===== config.mk =====
export PLATFORM = ihp-sg13g2
export DESIGN_NAME = instr_loader_flat
export DESIGN_NICKNAME = d
export VERILOG_FILES = /design/src/rtl/instr_loader_pkg.sv /design/src/rtl/instr_loader_if.sv /design/src/rtl/instr_loader_byte_assembler.sv /design/src/rtl/instr_loader.sv /design/src/flat_wrapper.sv
export SDC_FILE = /design/constraint.sdc
export NUM_CORES = 1
export LEC_CHECK = 0
export BUFFER_PORTS_ARGS = -buffer_cell sg13g2_buf_2
export CAP_MARGIN = 20
export CORE_ASPECT_RATIO = 0.8
export CORE_MARGIN = 30
export CORE_UTILIZATION = 51
export DETAILED_ROUTE_END_ITERATION = 6
export PLACE_DENSITY = 0.76
export SLEW_MARGIN = 30
export SYNTH_ARGS = -nofsm -noshare
export SYNTH_HDL_FRONTEND = slang
export SYNTH_SLANG_ARGS = --single-unit

===== constraint.sdc =====
create_clock -name clk -period 1.4 [get_ports clk]
set_clock_uncertainty 0.2 [all_clocks]
set_input_delay 0.28 -clock clk [delete_from_list [all_inputs] [get_ports clk]]
set_output_delay 0.28 -clock clk [all_outputs]
set_load 0.05 [all_outputs]

===== src/rtl/instr_loader_pkg.sv =====
// Shared types and constants for the program loader.
// Optional trailing checksum: define LOADER_CHECKSUM_EN.
package loader_pkg;

    // FSM states; ST_CHECK is only reachable with LOADER_CHECKSUM_EN defined
    typedef enum logic [2:0] {
        ST_IDLE,
        ST_LEN_LO,
        ST_LEN_HI,
        ST_DATA,
        ST_WRITE,
        ST_DONE,
        ST_CHECK
    } loader_state_t;

    // Default start-of-frame marker
    localparam logic [7:0] SYNC_BYTE_DEFAULT = 8'hA5;

    // Header bytes ahead of the payload: SYNC, LEN_LO, LEN_HI
    localparam int HDR_LEN = 3;

endpackage


===== src/rtl/instr_loader_if.sv =====
// Byte-stream input handshake, instruction-memory write bus and loader status.
// master = loader side, slave = byte source / memory / pipeline side.
interface instr_loader_if #(
    parameter int ADDR_W = 10
);
    logic [7:0]        in_data;
    logic              in_valid;
    logic              in_ready;
    logic              mem_we;
    logic [ADDR_W-1:0] mem_addr;
    logic [31:0]       mem_wdata;
    logic              cpu_hold;
    logic              done;
    logic              error;
    logic [ADDR_W:0]   words_loaded;

    modport master (
        input  in_data, in_valid,
        output in_ready, mem_we, mem_addr, mem_wdata,
        output cpu_hold, done, error, words_loaded
    );

    modport slave (
        output in_data, in_valid,
        input  in_ready, mem_we, mem_addr, mem_wdata,
        input  cpu_hold, done, error, words_loaded
    );
endinterface


===== src/rtl/instr_loader_byte_assembler.sv =====
// 4-byte little-endian lane register: byte k of a word lands in bits [8k+7:8k].
// o_word_valid pulses the cycle after the 4th byte, when o_word is complete.
module byte_assembler (
    input  logic        clk,
    input  logic        rst_n,
    input  logic        i_clr,
    input  logic        i_en,
    input  logic [7:0]  i_byte,
    output logic [31:0] o_word,
    output logic        o_last,
    output logic        o_word_valid
);
    logic [31:0] r_word;
    logic [1:0]  r_idx;
    logic        r_word_valid;

    // 4th byte of the word is being accepted this cycle
    assign o_last       = i_en && (r_idx == 2'd3);
    assign o_word       = r_word;
    assign o_word_valid = r_word_valid;

    // Lane write, byte index and completed-word pulse
    always_ff @(posedge clk or negedge rst_n) begin
        if (!rst_n) begin
            r_word       <= '0;
            r_idx        <= '0;
            r_word_valid <= 1'b0;
        end else begin
            r_word_valid <= 1'b0;
            if (i_clr) begin
                r_idx <= '0;
            end else if (i_en) begin
                r_word[r_idx*8 +: 8] <= i_byte;
                r_idx                <= r_idx + 2'd1;
                r_word_valid         <= (r_idx == 2'd3);
            end
        end
    end
endmodule


===== src/rtl/instr_loader.sv =====
// Program loader: frames SYNC, LEN_LO, LEN_HI, N*4 data bytes into
// sequential instruction-memory writes starting at BASE_ADDR, stalling the
// CPU while loading. Optional trailing checksum byte: LOADER_CHECKSUM_EN.
module instr_loader
    import loader_pkg::*;
#(
    parameter int               ADDR_W    = 10,
    parameter logic [ADDR_W-1:0] BASE_ADDR = '0,
    parameter logic [7:0]       SYNC_BYTE = SYNC_BYTE_DEFAULT
) (
    input logic            clk,
    input logic            rst,
    instr_loader_if.master bus
);
    // Largest word count that still fits above BASE_ADDR
    localparam logic [16:0] LEN_LIMIT = 17'((1 << ADDR_W) - int'(BASE_ADDR));

    loader_state_t     r_state;
    logic [7:0]        r_len_lo;
    logic [15:0]       r_len;
    logic [ADDR_W:0]   r_words;
    logic [ADDR_W-1:0] r_mem_addr;
    logic              r_cpu_hold;
    logic              r_done;
    logic              r_error;

    logic              w_ready;
    logic              w_acc;
    logic [15:0]       w_n;
    logic              w_too_long;
    logic              w_last_word;
    logic              w_start;
    logic [31:0]       w_word;
    logic              w_byte_last;
    logic              w_word_valid;

    // No byte may be taken while the word is written or the frame closes
    assign w_ready     = (r_state != ST_WRITE) && (r_state != ST_DONE);
    assign w_acc       = bus.in_valid && w_ready;
    assign w_n         = {bus.in_data, r_len_lo};
    assign w_too_long  = {1'b0, w_n} > LEN_LIMIT;
    assign w_last_word = (17'(r_words) + 17'd1) == {1'b0, r_len};
    assign w_start     = (r_state == ST_IDLE) && w_acc && (bus.in_data == SYNC_BYTE);

    byte_assembler u_asm (
        .clk          (clk),
        .rst_n        (rst),
        .i_clr        (w_start),
        .i_en         (w_acc && (r_state == ST_DATA)),
        .i_byte       (bus.in_data),
        .o_word       (w_word),
        .o_last       (w_byte_last),
        .o_word_valid (w_word_valid)
    );

    assign bus.in_ready     = w_ready;
    assign bus.mem_we       = w_word_valid;
    assign bus.mem_addr     = r_mem_addr;
    assign bus.mem_wdata    = w_word;
    assign bus.cpu_hold     = r_cpu_hold;
    assign bus.done         = r_done;
    assign bus.error        = r_error;
    assign bus.words_loaded = r_words;

`ifdef LOADER_CHECKSUM_EN
    logic [7:0] r_csum;

    // Running XOR of length and data bytes of the current frame
    always_ff @(posedge clk or negedge rst) begin
        if (!rst) begin
            r_csum <= '0;
        end else if (r_state == ST_IDLE) begin
            r_csum <= '0;
        end else if (w_acc && (r_state == ST_LEN_LO || r_state == ST_LEN_HI ||
                               r_state == ST_DATA)) begin
            r_csum <= r_csum ^ bus.in_data;
        end
    end
`endif

    // Frame FSM with registered status outputs and write address
    always_ff @(posedge clk or negedge rst) begin
        if (!rst) begin
            r_state    <= ST_IDLE;
            r_len_lo   <= '0;
            r_len      <= '0;
            r_words    <= '0;
            r_mem_addr <= BASE_ADDR;
            r_cpu_hold <= 1'b0;
            r_done     <= 1'b0;
            r_error    <= 1'b0;
        end else begin
            r_done <= 1'b0;
            case (r_state)
                ST_IDLE: begin
                    if (w_start) begin
                        r_state    <= ST_LEN_LO;
                        r_cpu_hold <= 1'b1;
                        r_error    <= 1'b0;
                        r_words    <= '0;
                    end
                end
                ST_LEN_LO: begin
                    if (w_acc) begin
                        r_len_lo <= bus.in_data;
                        r_state  <= ST_LEN_HI;
                    end
                end
                ST_LEN_HI: begin
                    if (w_acc) begin
                        r_len <= w_n;
                        if (w_n == 16'd0) begin
`ifdef LOADER_CHECKSUM_EN
                            r_state    <= ST_CHECK;
`else
                            r_state    <= ST_DONE;
                            r_done     <= 1'b1;
                            r_cpu_hold <= 1'b0;
`endif
                        end else if (w_too_long) begin
                            r_state    <= ST_IDLE;
                            r_error    <= 1'b1;
                            r_cpu_hold <= 1'b0;
                        end else begin
                            r_state <= ST_DATA;
                        end
                    end
                end
                ST_DATA: begin
                    if (w_byte_last) begin
                        r_state    <= ST_WRITE;
                        r_mem_addr <= BASE_ADDR + r_words[ADDR_W-1:0];
                    end
                end
                ST_WRITE: begin
                    r_words <= r_words + (ADDR_W+1)'(1);
                    if (w_last_word) begin
`ifdef LOADER_CHECKSUM_EN
                        r_state    <= ST_CHECK;
`else
                        r_state    <= ST_DONE;
                        r_done     <= 1'b1;
                        r_cpu_hold <= 1'b0;
`endif
                    end else begin
                        r_state <= ST_DATA;
                    end
                end
`ifdef LOADER_CHECKSUM_EN
                ST_CHECK: begin
                    if (w_acc) begin
                        r_cpu_hold <= 1'b0;
                        if (bus.in_data == r_csum) begin
                            r_state <= ST_DONE;
                            r_done  <= 1'b1;
                        end else begin
                            r_state <= ST_IDLE;
                            r_error <= 1'b1;
                        end
                    end
                end
`endif
                ST_DONE: begin
                    r_state <= ST_IDLE;
                end
                default: begin
                    r_state <= ST_IDLE;
                end
            endcase
        end
    end
endmodule

===== src/flat_wrapper.sv =====
// flat-port wrapper written by rule: the top's interface ports become plain ports
module instr_loader_flat import loader_pkg::*;
#(
    parameter int               ADDR_W    = 10,
    parameter logic [ADDR_W-1:0] BASE_ADDR = '0,
    parameter logic [7:0]       SYNC_BYTE = SYNC_BYTE_DEFAULT
)
  (clk, rst, bus_in_data, bus_in_valid, bus_in_ready, bus_mem_we, bus_mem_addr, bus_mem_wdata, bus_cpu_hold, bus_done, bus_error, bus_words_loaded);
  instr_loader_if #(.ADDR_W(ADDR_W)) bus_i ();
  input logic clk;
  input logic rst;
  input wire logic [$bits(bus_i.in_data)-1:0] bus_in_data;
  input wire logic [$bits(bus_i.in_valid)-1:0] bus_in_valid;
  output wire logic [$bits(bus_i.in_ready)-1:0] bus_in_ready;
  output wire logic [$bits(bus_i.mem_we)-1:0] bus_mem_we;
  output wire logic [$bits(bus_i.mem_addr)-1:0] bus_mem_addr;
  output wire logic [$bits(bus_i.mem_wdata)-1:0] bus_mem_wdata;
  output wire logic [$bits(bus_i.cpu_hold)-1:0] bus_cpu_hold;
  output wire logic [$bits(bus_i.done)-1:0] bus_done;
  output wire logic [$bits(bus_i.error)-1:0] bus_error;
  output wire logic [$bits(bus_i.words_loaded)-1:0] bus_words_loaded;
  assign bus_i.in_data = bus_in_data;
  assign bus_i.in_valid = bus_in_valid;
  assign bus_in_ready = bus_i.in_ready;
  assign bus_mem_we = bus_i.mem_we;
  assign bus_mem_addr = bus_i.mem_addr;
  assign bus_mem_wdata = bus_i.mem_wdata;
  assign bus_cpu_hold = bus_i.cpu_hold;
  assign bus_done = bus_i.done;
  assign bus_error = bus_i.error;
  assign bus_words_loaded = bus_i.words_loaded;
  instr_loader #(.ADDR_W(ADDR_W), .BASE_ADDR(BASE_ADDR), .SYNC_BYTE(SYNC_BYTE)) u_core (.clk(clk), .rst(rst), .bus(bus_i));
endmodule

# ---- Yosys cells after proc, flatten, opt, wreduce, memory -nomap -nowiden
# Cells that the tools add are included.
dict set report word_totals {
  regBits 86
  input_bits 11
  word_cells 86
  out_inout_bits 58
}
dict set report op_classes {
  eq_ne 17
  n_bitwise 1
  shift 2
  magnitude_cmp 1
  reduce_logical 20
  addsub 4
  n_mux 30
}
# cell count
set ops {}
lappend ops {{$neg 5->34} 1}
lappend ops {{$shift 8x34->32 const A} 1}
lappend ops {{$shiftx 8x34->32} 1}
lappend ops {{$bwmux 32} 1}
lappend ops {{$pmux 11 s2} 1}
lappend ops {{$mux 3} 6}
lappend ops {{$eq 17x16->1} 1}
lappend ops {{$gt 16x11->1 const B} 1}
lappend ops {{$logic_not 16->1} 1}
lappend ops {{$pmux 3 s5} 1}
lappend ops {{$mux 1} 14}
lappend ops {{$add 11x1->12 const B} 1}
lappend ops {{$add 11x1->11 const B} 1}
lappend ops {{$mux 11} 1}
lappend ops {{$reduce_and 2->1} 5}
lappend ops {{$reduce_and 5->1} 2}
lappend ops {{$eq 8x8->1 const B} 1}
lappend ops {{$ne 2x1->1 const B} 4}
lappend ops {{$eq 3x2->1 const B} 2}
lappend ops {{$logic_and 1x1->1} 6}
lappend ops {{$mux 2} 3}
lappend ops {{$ne 2x2->1 const B} 3}
lappend ops {{$ne 3x3->1 const B} 2}
lappend ops {{$reduce_bool 2->1} 3}
lappend ops {{11 further kinds} 12}

# ---- Logic depth before layout (Yosys ltp)
# Gate-level depths: netlist of the first run.
dict set report depth {
  word_depth 7
  mapped_depth 8
  mapped_depth_nobuf 6
}

# ---- Hierarchy
# From an unflattened synthesis of the first run, not the netlist that was laid out.
dict set report unflattened {
  hier_cells 333
  hier_area_um2 7308.3
}
# module area_per_inst_um2 seq_area_each_um2 cells_per_inst instances
set modules_own_cells {}
lappend modules_own_cells {instr_loader 4828.0 2498.4 251 1}
lappend modules_own_cells {byte_assembler 2480.3 1714.6 82 1}

# ---- Worst setup path after synthesis of the first run
# No wires, ideal clock.
dict set report synth_path {
  path_kind {register -> register}
  start {register u_core.r_words[1], in the netlist u_core.bus.words_loaded[1]}
  end {register u_core.r_state[2]}
  period_less_slack_ns 1.604
  path_stages_with_launch 9
  arrival_time_ns 1.280
  t_required_ns 1.076
  setup_slack_ns -0.204
  path_buffers 2
  setup_time_ns 0.124
  cell_sequence {dfrbpq_1 buf_8 and3_1 buf_8 nand4_1 xnor2_1 nor3_2 nand4_1 a21oi_1}
}
dict set report synth_between {
  elab_chain_cells 4
}
# element line_no
set synth_rtl {}
lappend synth_rtl {{start: declaration} instr_loader.sv:21} ;# logic [ADDR_W:0] r_words;
lappend synth_rtl {{start signal: assignment} instr_loader.sv:136} ;# r_words <= r_words + (ADDR_W+1)'(1);
lappend synth_rtl {{$add 11x1->12} instr_loader.sv:42} ;# assign w_last_word = (17'(r_words) + 17'd1) == {1'b0, r_len};
lappend synth_rtl {{$eq 17x16->1} instr_loader.sv:42}
lappend synth_rtl {{$mux 3} instr_loader.sv:137} ;# if (w_last_word) begin
lappend synth_rtl {{$pmux 3 s5} instr_loader.sv:94} ;# case (r_state)
lappend synth_rtl {{end signal: assignment} instr_loader.sv:97} ;# r_state <= ST_LEN_LO;
lappend synth_rtl {{end signal: assignment} instr_loader.sv:141} ;# r_state <= ST_DONE;
lappend synth_rtl {{end signal: assignment} instr_loader.sv:146} ;# r_state <= ST_DATA;
lappend synth_rtl {{end: declaration} instr_loader.sv:18} ;# loader_state_t r_state;
# Every way passes these cells.
# A chain may end at the register's enable or synchronous reset.

# ---- Worst setup path after layout of the first run
dict set report layout_path {
  start {register u_core.r_len_lo[3]}
  end {register u_core.r_state[2]}
}
dict set report layout_between {
  elab_chain_cells 4
}
# element line_no
set layout_rtl {}
lappend layout_rtl {{start: declaration} instr_loader.sv:19} ;# logic [7:0] r_len_lo;
lappend layout_rtl {{start signal: assignment} instr_loader.sv:105} ;# r_len_lo <= bus.in_data;
lappend layout_rtl {{$logic_not 16->1} instr_loader.sv:112} ;# if (w_n == 16'd0) begin
lappend layout_rtl {{$mux 3} instr_loader.sv:112}
lappend layout_rtl {{$mux 3} instr_loader.sv:110} ;# if (w_acc) begin
lappend layout_rtl {{$pmux 3 s5} instr_loader.sv:94}
lappend layout_rtl {{end signal: assignment} instr_loader.sv:97}
lappend layout_rtl {{end signal: assignment} instr_loader.sv:116} ;# r_state <= ST_DONE;
lappend layout_rtl {{end signal: assignment} instr_loader.sv:121} ;# r_state <= ST_IDLE;
# Every way passes these cells. The select of a mux whose other input is x is not followed.

==> flow_summary.json, run 1 <==
{
  "status": "finished, violations left",
  "violations": "max-fanout violations, negative setup slack",
  "worstPathMaxFanout": 3,
  "worstPathRequired_ns": 1.42,
  "cts_buffer_depth": 2,
  "fanout_violations": 1,
  "synthMuxAreaShare_pct": 16.58,
  "die_h_um": 167.3,
  "syn_nets": 350,
  "finalCritPeriodShare_pct": 107.4,
  "yosys.area.top_type": "dfrbpq_1",
  "synth_compound_area_share_pct": 6.027,
  "synth_seq_cells": 86,
  "clock_latency_ns": 0.34,
  "final_common_cell": "buf_1",
  "antenna_found_initial": 0,
  "ys_types": 32,
  "grt_max_degree": 17,
  "syn2layout_area_growth_pct": 28.47,
  "root_buffer": "buf_4",
  "dp_hpwl_um": 12250,
  "io_buffers": 68,
  "grt_first_pass_wirelength_um": 24440,
  "cp_data_arrival_time_ns": 1.52,
  "drc_errors": 0,
  "ys_seq_area_share_pct": 57.38,
  "num_io_pins": 69,
  "fillers": 643,
  "vias_per_cell": 6.088,
  "worst_slack_ns": -0.1032,
  "dieArea_mm2": 0.03249,
  "leakagePower_uw": 0.3671,
  "gp_congestion": 0.4907,
  "drt_iter0_drc": 254,
  "worst_slew_pin_slew_ns": 0.3277,
  "yosys.area_share.simple_pct": 12.92,
  "cp-start-kind": "flip-flop",
  "hold_class": "in2reg",
  "slew_headroom_pct": 86.93,
  "synth_top_area_share_pct": 57.38,
  "critPathKind": "reg2reg",
  "fmax_mhz": 665.2,
  "num_vias": 3269,
  "layout_common_cells": "85 x buf_1, 82 x buf_2, 76 x dfrbpq_1",
  "timing.final.crit_period_ns": 1.503,
  "hold_viol_final": 0,
  "synth_area_leaders": "dfrbpq_1 57%, mux2_1 16%, o21ai_1 2.6%, buf_8 2.2%, nor2_1 2.1%",
  "rows": 28,
  "drv_slew": 0,
  "powerDensity_mw_per_mm2": 1074,
  "nets": 535,
  "totalWireLength_um": 15880,
  "cts_buffers": 17,
  "track_usage_pct": 6.727,
  "first_pass_iters": 4,
  "end_kind": "flip-flop",
  "die_w_um": 194.2,
  "cts_tree": "built",
  "drive_gt1_share_pct": 28.31,
  "tapCellCount": 0,
  "drt-metal2-wl_um": 8846,
  "synth_comb_area_leader": "multiplexers",
  "register_area_mm2": 0.004231,
  "path_clk_slew_ns": 0.04,
  "synth_area_per_cell_um2": 21.66,
  "multi_input_area_mm2": 0.002879,
  "rsz0062_at_grt": "true",
  "htreeDepth": 4,
  "n_antenna_cell": 0,
  "setup_violations": 5,
  "avgRoutedWirePerCell_um": 29.57,
  "cts.sinks": 86,
  "wl_metal4_um": 645,
  "synthCells": 339,
  "synth_area_mm2": 0.007343,
  "synth_warnings": 1,
  "place_ws_ns": -0.3086,
  "start_util_pct": 51.99,
  "gr-total-overflow": 0,
  "tns_ns": -0.3866,
  "reg2reg_slack_ns": -0.10,
  "design.core.area_mm2": 0.01412,
  "ir_drop_uv": 14060,
  "drtAntennaViolNets": 0,
  "synth_xor_area_share_pct": 2.570,
  "grt_pass1_vias": 3488,
  "drv_cap": 0,
  "route.metal3.wl_um": 6346
}
==> cell families after synthesis <==
kind of cell    after synthesis
mux                          67
simple gates                101
flops                        86
compound gates               46
buf+inv                      26
xor+xnor                     13
==> state kept, by name (all words and copies together) (netlist names) <==
signal                     cells
u_core.bus.mem_addr           10
u_core.r_state                 3
u_core.u_asm.r_idx             2
u_core.u_asm.o_word_valid      1
u_core.r_len_lo                8
u_core.bus.error               1
u_core.r_len                  16
u_core.u_asm.o_word           32
u_core.bus.done                1
u_core.bus.words_loaded       11
u_core.bus.cpu_hold            1
==> metrics by stage <==
step / area [um2] / hold WS, ns / utilization (%) / cells / power (uW)
2_1_floorplan: 7361 / 0.07221 / - / 339 / 7289
3_3_place_gp: 8602 / 0.07294 / 60.91 / 485 / 8244
3_5_place_dp: 8602 / 0.08971 / 60.91 / 485 / 8376
4_1_cts: 9286 / 0.005576 / 65.75 / 532 / 10080
5_1_grt: 9433 / 0.05329 / 66.79 / 537 / 10570
6_report: 9433 / 0.07762 / 66.79 / 537 / 10130
==> path summary, 6_finish.rpt <==
kind | cells past startpoint | startpoint | endpoint
setup reg to reg | 5 | u_core.r_len_lo[3]$_DFFE_PN0P_ | u_core.r_state[2]$_DFFE_PN0P_
hold reg to reg | 2 | u_core.bus.error$_DFFE_PN0P_ | u_core.bus.error$_DFFE_PN0P_
hold / removal | 4 | bus_in_valid | u_core.bus.done$_DFF_PN0_
min in group asynchronous | 2 | rst | u_core.u_asm.o_word_valid$_DFF_PN0_
max in group asynchronous | 4 | rst | u_core.bus.words_loaded[0]$_DFFE_PN0P_
setup / recovery | 5 | u_core.r_len_lo[3]$_DFFE_PN0P_ | u_core.r_state[2]$_DFFE_PN0P_
==> what timing repair did <==
action / CTS / global route
pin swaps: 13 / 4
endpoints found under the setup margin: 30 / 34
hold buffers: 0 / 1
resized for setup: 17 / 24
setup buffers: 16 / 4
hold endpoints to repair: 0 / 1
==> worst max-delay path, cell delays in order (launching register included) <==
cell and delay [ns]:
dfrbpq_1 0.20, nor4_1 0.18, nand3_1 0.24, nor4_1 0.35, a21oi_1 0.13, a21oi_2 0.09
==> final cells by class <==
type                    count  share of cell area [%]
clock inverters            10                  0.5770
clock buffers              22                   4.539
flip-flops and latches     86                   44.85
repair buffers            185                   19.08
multi-input cells         227                   30.53
inverters                   7                  0.4232
==> power breakdown <==
part	total (uW)	internal, uW	switching, uW
Clock	1570	923	645
Sequential	5100	4650	451
Combinational	3470	1460	2000
==> synthesized netlist by cell type, drive strengths merged <==
| master | count |
|---|---|
| and3 | 4 |
| nor2b | 7 |
| a221oi | 1 |
| a21oi | 16 |
| o21ai | 21 |
| a21o | 3 |
| a22oi | 5 |
| xnor2 | 6 |
| xor2 | 7 |
| and2 | 7 |
| or4 | 1 |
| nor2 | 21 |
| dfrbpq | 86 |
| nand4 | 6 |
| nand2b | 3 |
| mux2 | 67 |
| or2 | 3 |
| nor4 | 10 |
| nor3 | 9 |
| nand2 | 18 |
| nand3b | 1 |
| and4 | 2 |
| buf | 19 |
| nand3 | 7 |
| inv | 7 |
| or3 | 2 |
==> layer usage <==
layer	vias up	part of all wire (%)	GRT usage, %
Metal1	1661	-	-
Metal5	-	0.27	0
Metal2	1510	56	17.42
Metal3	94	40	10.14
Metal4	4	4.1	0.05399
(Power assumes the default switching activity.)
==> run 2: changes to the inputs <==
--- a/config.mk
+++ b/config.mk
@@ -9,9 +9,11 @@
 export CAP_MARGIN = 20
 export CORE_ASPECT_RATIO = 0.8
 export CORE_MARGIN = 30
-export CORE_UTILIZATION = 51
+export CORE_UTILIZATION = 52
+export CTS_BUF_LIST = sg13g2_buf_4
 export DETAILED_ROUTE_END_ITERATION = 6
-export PLACE_DENSITY = 0.76
+export HOLD_SLACK_MARGIN = 0.03
+export PLACE_DENSITY = 0.77
 export SLEW_MARGIN = 30
 export SYNTH_ARGS = -nofsm -noshare
 export SYNTH_HDL_FRONTEND = slang
==> flow_summary.json, run 2 (synthesis results as in run 1) <==
{
  "status": "finished, violations left",
  "violations": "max-fanout violations, negative setup slack",
  "track_usage_pct": 6.668,
  "holdCritStartpoint": "bus_in_valid",
  "vias_per_cell": 6.138,
  "die_h_um": 166.3,
  "critPathKind": "reg2reg",
  "design.core.area_mm2": 0.01402,
  "seqPwrFrac_pct": 53.3,
  "die_w_um": 192.9,
  "start_util_pct": 52.37,
  "largest_reg_flops": 32,
  "timing.final.crit_period_ns": 1.497,
  "crit_chain": "buf_2 -> and2_1 -> nand4_1 -> xnor2_1 -> nor3_2 -> buf_2 -> nand4_1 -> and3_1",
  "layout_common_cells": "78 x buf_2, 77 x buf_1, 77 x dfrbpq_1",
  "clock_latency_ns": 0.30,
  "slowest_delay_ns": 0.21,
  "slew_headroom_pct": 90.78,
  "drt-metal2-wl_um": 8721,
  "cp-start-kind": "flip-flop",
  "setup_violations": 4,
  "hold_class": "in2reg",
  "drt_iter0_drc": 167,
  "use_metal2_pct": 17.44,
  "cts_tree": "built",
  "avgRoutedWirePerCell_um": 29.84,
  "final_common_cell": "buf_2",
  "syn2layout_area_growth_pct": 24.61,
  "drtAntennaViolNets": 0,
  "route.metal3.wl_um": 6397,
  "worstPathRequired_ns": 1.39,
  "tapCellCount": 0,
  "n_antenna_cell": 0,
  "worst_slack_ns": -0.09740,
  "ir_drop_uv": 16390,
  "metal4_usage_pct": 0.1085,
  "r2r-start": "u_core.bus.words_loaded[4]$_DFFE_PN0P_",
  "crit_start": "u_core.bus.words_loaded[4]$_DFFE_PN0P_",
  "nets": 527,
  "grt_max_degree": 17,
  "timing.critical_path.buf_inv": 2,
  "cts.sinks": 86,
  "switching_power_uw": 2989,
  "wl_metal4_um": 645,
  "powerDensity_mw_per_mm2": 1039,
  "fanout_violations": 1,
  "cp_data_arrival_time_ns": 1.48,
  "switching_share_pct": 31.43,
  "comb_power_share_pct": 35.7,
  "finalCritPeriodShare_pct": 107.0,
  "drv_cap": 0,
  "num_io_pins": 69,
  "grt_first_pass_wirelength_um": 24010,
  "totalWireLength_um": 15790,
  "metal3_usage_pct": 9.865,
  "clockPowerShare_pct": 10.9,
  "rsz0062_at_grt": "true",
  "grt_pass1_vias": 3408,
  "htreeDepth": 4,
  "worstPathMaxFanout": 4,
  "path_clk_slew_ns": 0.05,
  "dp_hpwl_um": 12090,
  "end_kind": "flip-flop",
  "io_buffers": 68,
  "gr-total-overflow": 0,
  "crit_family": "simple AND/OR/NAND/NOR gates",
  "total_power_uw": 9510,
  "leakagePower_uw": 0.3684,
  "tns_ns": -0.2756,
  "first_pass_iters": 4,
  "root_buffer": "buf_4",
  "cts_buffer_depth": 2,
  "worst_slew_pin_slew_ns": 0.2313,
  "busiest_layer": "Metal2",
  "final_core_util_pct": 65.26,
  "antenna_found_initial": 0,
  "whs_ns": 0.09791,
  "rows": 28,
  "crit_slowest_cell": "dfrbpq_2",
  "drive_gt1_share_pct": 27.22,
  "cts_buffers": 17,
  "drv_slew": 0,
  "fmax_mhz": 667.8,
  "gp_congestion": 0.4798,
  "p_int_uw": 6521,
  "drc_errors": 0,
  "dieArea_mm2": 0.03207,
  "hold_viol_final": 0,
  "num_vias": 3247
}
==> run 2: path summary, 6_finish.rpt <==
check / end / slack (ns) / cells after the start
setup / recovery: u_core.bus.cpu_hold$_DFFE_PN0P_ / -0.1 / 8
hold / removal: u_core.bus.done$_DFF_PN0_ / 0.1 / 4
setup reg to reg: u_core.bus.cpu_hold$_DFFE_PN0P_ / -0.1 / 8
hold reg to reg: u_core.bus.error$_DFFE_PN0P_ / 0.1 / 2
max in group asynchronous: u_core.r_len[0]$_DFFE_PN0P_ / 0.17 / 4
min in group asynchronous: u_core.u_asm.o_word[31]$_DFFE_PN0P_ / 0.39 / 2
==> run 2: layer usage <==
metal,up-vias,part of all wire [%]
Metal1,1648,-
Metal2,1489,55
Metal3,108,41
Metal4,2,4.1
Metal5,-,0.13
==> run 2: cell type report <==
type	count	area, um2
inverters	7	38.10
flip-flops and latches	86	4229
clock buffers	17	246.8
fillers	669	4872
repair buffers	177	1696
clock inverters	15	81.65
multi-input cells	227	2858
==> run 2: timing repair <==
| item | 4_1_cts | 5_1_grt |
|---|---|---|
| setup buffers | 12 | 5 |
| setup endpoints to repair | 6 | 39 |
| cloned | 0 | 0 |
| hold buffers | 1 | 0 |
| resized for setup | 7 | 24 |
| pin swaps | 12 | 14 |
| hold endpoints to repair | 2 | 0 |
==> run 2: power by group through the flow <==
stage	logic [uW]	clock network [uW]	registers, uW
after CTS	3350	1060	5070
after global routing	3640	1150	5150
after detailed placement	3250	0	5110
after floorplan	1370	0	5920
after global placement	3140	0	5090
final	3400	1040	5070
==> run 2: worst reg2reg max path: stages (launching register included) <==
cell and delay (ns):
dfrbpq_2 0.21, buf_2 0.09, and2_1 0.11, nand4_1 0.17
xnor2_1 0.16, nor3_2 0.13, buf_2 0.11, nand4_1 0.10
and3_1 0.10
==> run 2: metrics by stage <==
stage | instances | setup slack, ns | instance area [um2]
final | 529 | -0.09740 | 9150
after global routing | 529 | -0.1606 | 9150
after CTS | 529 | -0.04259 | 9028
after detailed placement | 484 | -0.2238 | 8569
after global placement | 484 | -0.2114 | 8569
after floorplan | 339 | -0.07684 | 7361
==> run 3: changes to the inputs <==
==> constraint.sdc (replaced) <==
create_clock -name clk -period 1.4 [get_ports clk]
set_clock_uncertainty 0.2 [all_clocks]
set_input_delay 0.14 -clock clk [delete_from_list [all_inputs] [get_ports clk]]
set_output_delay 0.14 -clock clk [all_outputs]
set_load 0.05 [all_outputs]
==> flow_summary.json, run 3 (synthesis results as in run 1) <==
{
  "crit_chain": "nor4_1 -> nand3_1 -> nor4_1 -> a21oi_1 -> a21oi_1",
  "first_pass_iters": 4,
  "tapCellCount": 0,
  "leakagePower_uw": 0.3771,
  "status": "finished, violations left",
  "comb_power_share_pct": 34.3,
  "root_buffer": "buf_4",
  "syn2layout_area_growth_pct": 22.39,
  "htreeDepth": 4,
  "end_kind": "flip-flop",
  "worstPathMaxFanout": 3,
  "reg2reg_slack_ns": -0.1,
  "antenna_found_initial": 0,
  "layout_common_cells": "79 x buf_2, 78 x dfrbpq_1, 66 x mux2_1",
  "num_vias": 3159,
  "drv_slew": 0,
  "metal3_usage_pct": 10.44,
  "drt_iter0_drc": 193,
  "die_h_um": 166.3,
  "track_usage_pct": 6.456,
  "busiest_layer": "Metal2",
  "cp_data_arrival_time_ns": 1.46,
  "grt_pass1_vias": 3211,
  "largest_reg_flops": 32,
  "final_core_util_pct": 64.09,
  "fanout_violations": 1,
  "cts_buffers": 17,
  "path_clk_slew_ns": 0.05,
  "setup_violations": 5,
  "start_util_pct": 52.37,
  "drc_errors": 0,
  "switching_share_pct": 31.64,
  "gr-total-overflow": 0,
  "n_antenna_cell": 0,
  "worst_slew_pin_slew_ns": 0.3412,
  "place_ws_ns": -0.1471,
  "cp-start-kind": "flip-flop",
  "avgRoutedWirePerCell_um": 30.20,
  "dieArea_mm2": 0.03207,
  "crit_family": "simple AND/OR/NAND/NOR gates",
  "io_buffers": 68,
  "vias_per_cell": 6.146,
  "p_int_uw": 6376,
  "clockPowerShare_pct": 11.3,
  "placed_area_mm2": 0.008308,
  "seqPwrFrac_pct": 54.4,
  "metal4_usage_pct": 0.04069,
  "grt_first_pass_wirelength_um": 23050,
  "finalCritPeriodShare_pct": 106.9,
  "clock_latency_ns": 0.29,
  "drive_gt1_share_pct": 25.68,
  "powerDensity_mw_per_mm2": 1038,
  "crit_slowest_cell": "nor4_1",
  "fmax_mhz": 667.9,
  "drv_cap": 0,
  "worst_slack_ns": -0.09719,
  "cts_buffer_depth": 2,
  "die_w_um": 192.9,
  "gp_congestion": 0.4995,
  "nets": 512,
  "hold_class": "in2reg",
  "cts_tree": "built",
  "timing.final.crit_period_ns": 1.497,
  "worstPathRequired_ns": 1.36,
  "slew_headroom_pct": 86.39,
  "design_area_mm2": 0.008987,
  "rows": 28,
  "num_io_pins": 69,
  "hold_viol_final": 0,
  "violations": "max-fanout violations, negative setup slack",
  "totalWireLength_um": 15520,
  "timing.critical_path.buf_inv": 0,
  "dp_hpwl_um": 11570,
  "use_metal2_pct": 15.84,
  "final_common_cell": "buf_2",
  "grt_max_degree": 17,
  "rsz0062_at_grt": "true",
  "cts.sinks": 86,
  "switching_power_uw": 2951,
  "design.core.area_mm2": 0.01402,
  "drtAntennaViolNets": 0,
  "critPathKind": "reg2reg",
  "slowest_delay_ns": 0.35,
  "ir_drop_uv": 6699
}
[run 3: path summary, 6_finish.rpt]
| check | from | endpoint | cells after the start |
|---|---|---|---|
| max | u_core.r_len_lo[3]$_DFFE_PN0P_ | u_core.r_state[2]$_DFFE_PN0P_ | 5 |
| min | bus_in_data[1] | u_core.u_asm.o_word[1]$_DFFE_PN0P_ | 4 |
| max reg2reg | u_core.r_len_lo[3]$_DFFE_PN0P_ | u_core.r_state[2]$_DFFE_PN0P_ | 5 |
| min reg2reg | u_core.bus.error$_DFFE_PN0P_ | u_core.bus.error$_DFFE_PN0P_ | 2 |
| max in group asynchronous | rst | u_core.r_len[1]$_DFFE_PN0P_ | 4 |
| min in group asynchronous | rst | u_core.bus.words_loaded[3]$_DFFE_PN0P_ | 2 |
[run 3: routing by layer]
layer	routed length (um)	up-vias
Metal3	6753	98
Metal1	-	1611
Metal2	8156	1448
Metal5	17	-
Metal4	597	2
[run 3: area by class of cell]
type                       count  area, um2
clock buffer                  17      246.8
timing repair buffer         162       1542
clock inverter                15      81.65
sequential                    86       4228
inverter                       7      38.10
multi-input combinational    227       2850
fill                         666       5035
[run 3: power groups by stage]
stage,sequential [uW],combinational (uW),clock (uW)
3_5_place_dp,5110,3100,0
5_1_grt,5140,3430,1170
4_1_cts,5070,3180,1070
3_3_place_gp,5080,3020,0
6_report,5070,3200,1060
2_1_floorplan,5920,1370,0
[run 3: what timing repair did]
action / CTS / global route
gates resized for setup: 6 / 14
setup buffers: 6 / 10
pin swaps: 5 / 12
endpoints found under the setup margin: 14 / 56
endpoints found under the hold margin: 43 / 0
hold buffers: 9 / 0
[run 3: tightest hold or removal path, cell delays in order]
cell	delay, ns
buf_2	0.07
buf_1	0.07
buf_1	0.13
mux2_1	0.13
[run 3: stage by stage]
step / power [uW] / hold slack, ns / setup TNS [ns] / std cells
2_1_floorplan: 7289 / 0.03557 / -0.2310 / 339
3_3_place_gp: 8103 / 0.07376 / -0.2331 / 459
3_5_place_dp: 8205 / 0.09671 / -0.4632 / 459
4_1_cts: 9313 / 0.05452 / -0.1652 / 506
5_1_grt: 9744 / 0.06281 / -0.8894 / 514
6_report: 9327 / 0.07963 / -0.2669 / 514
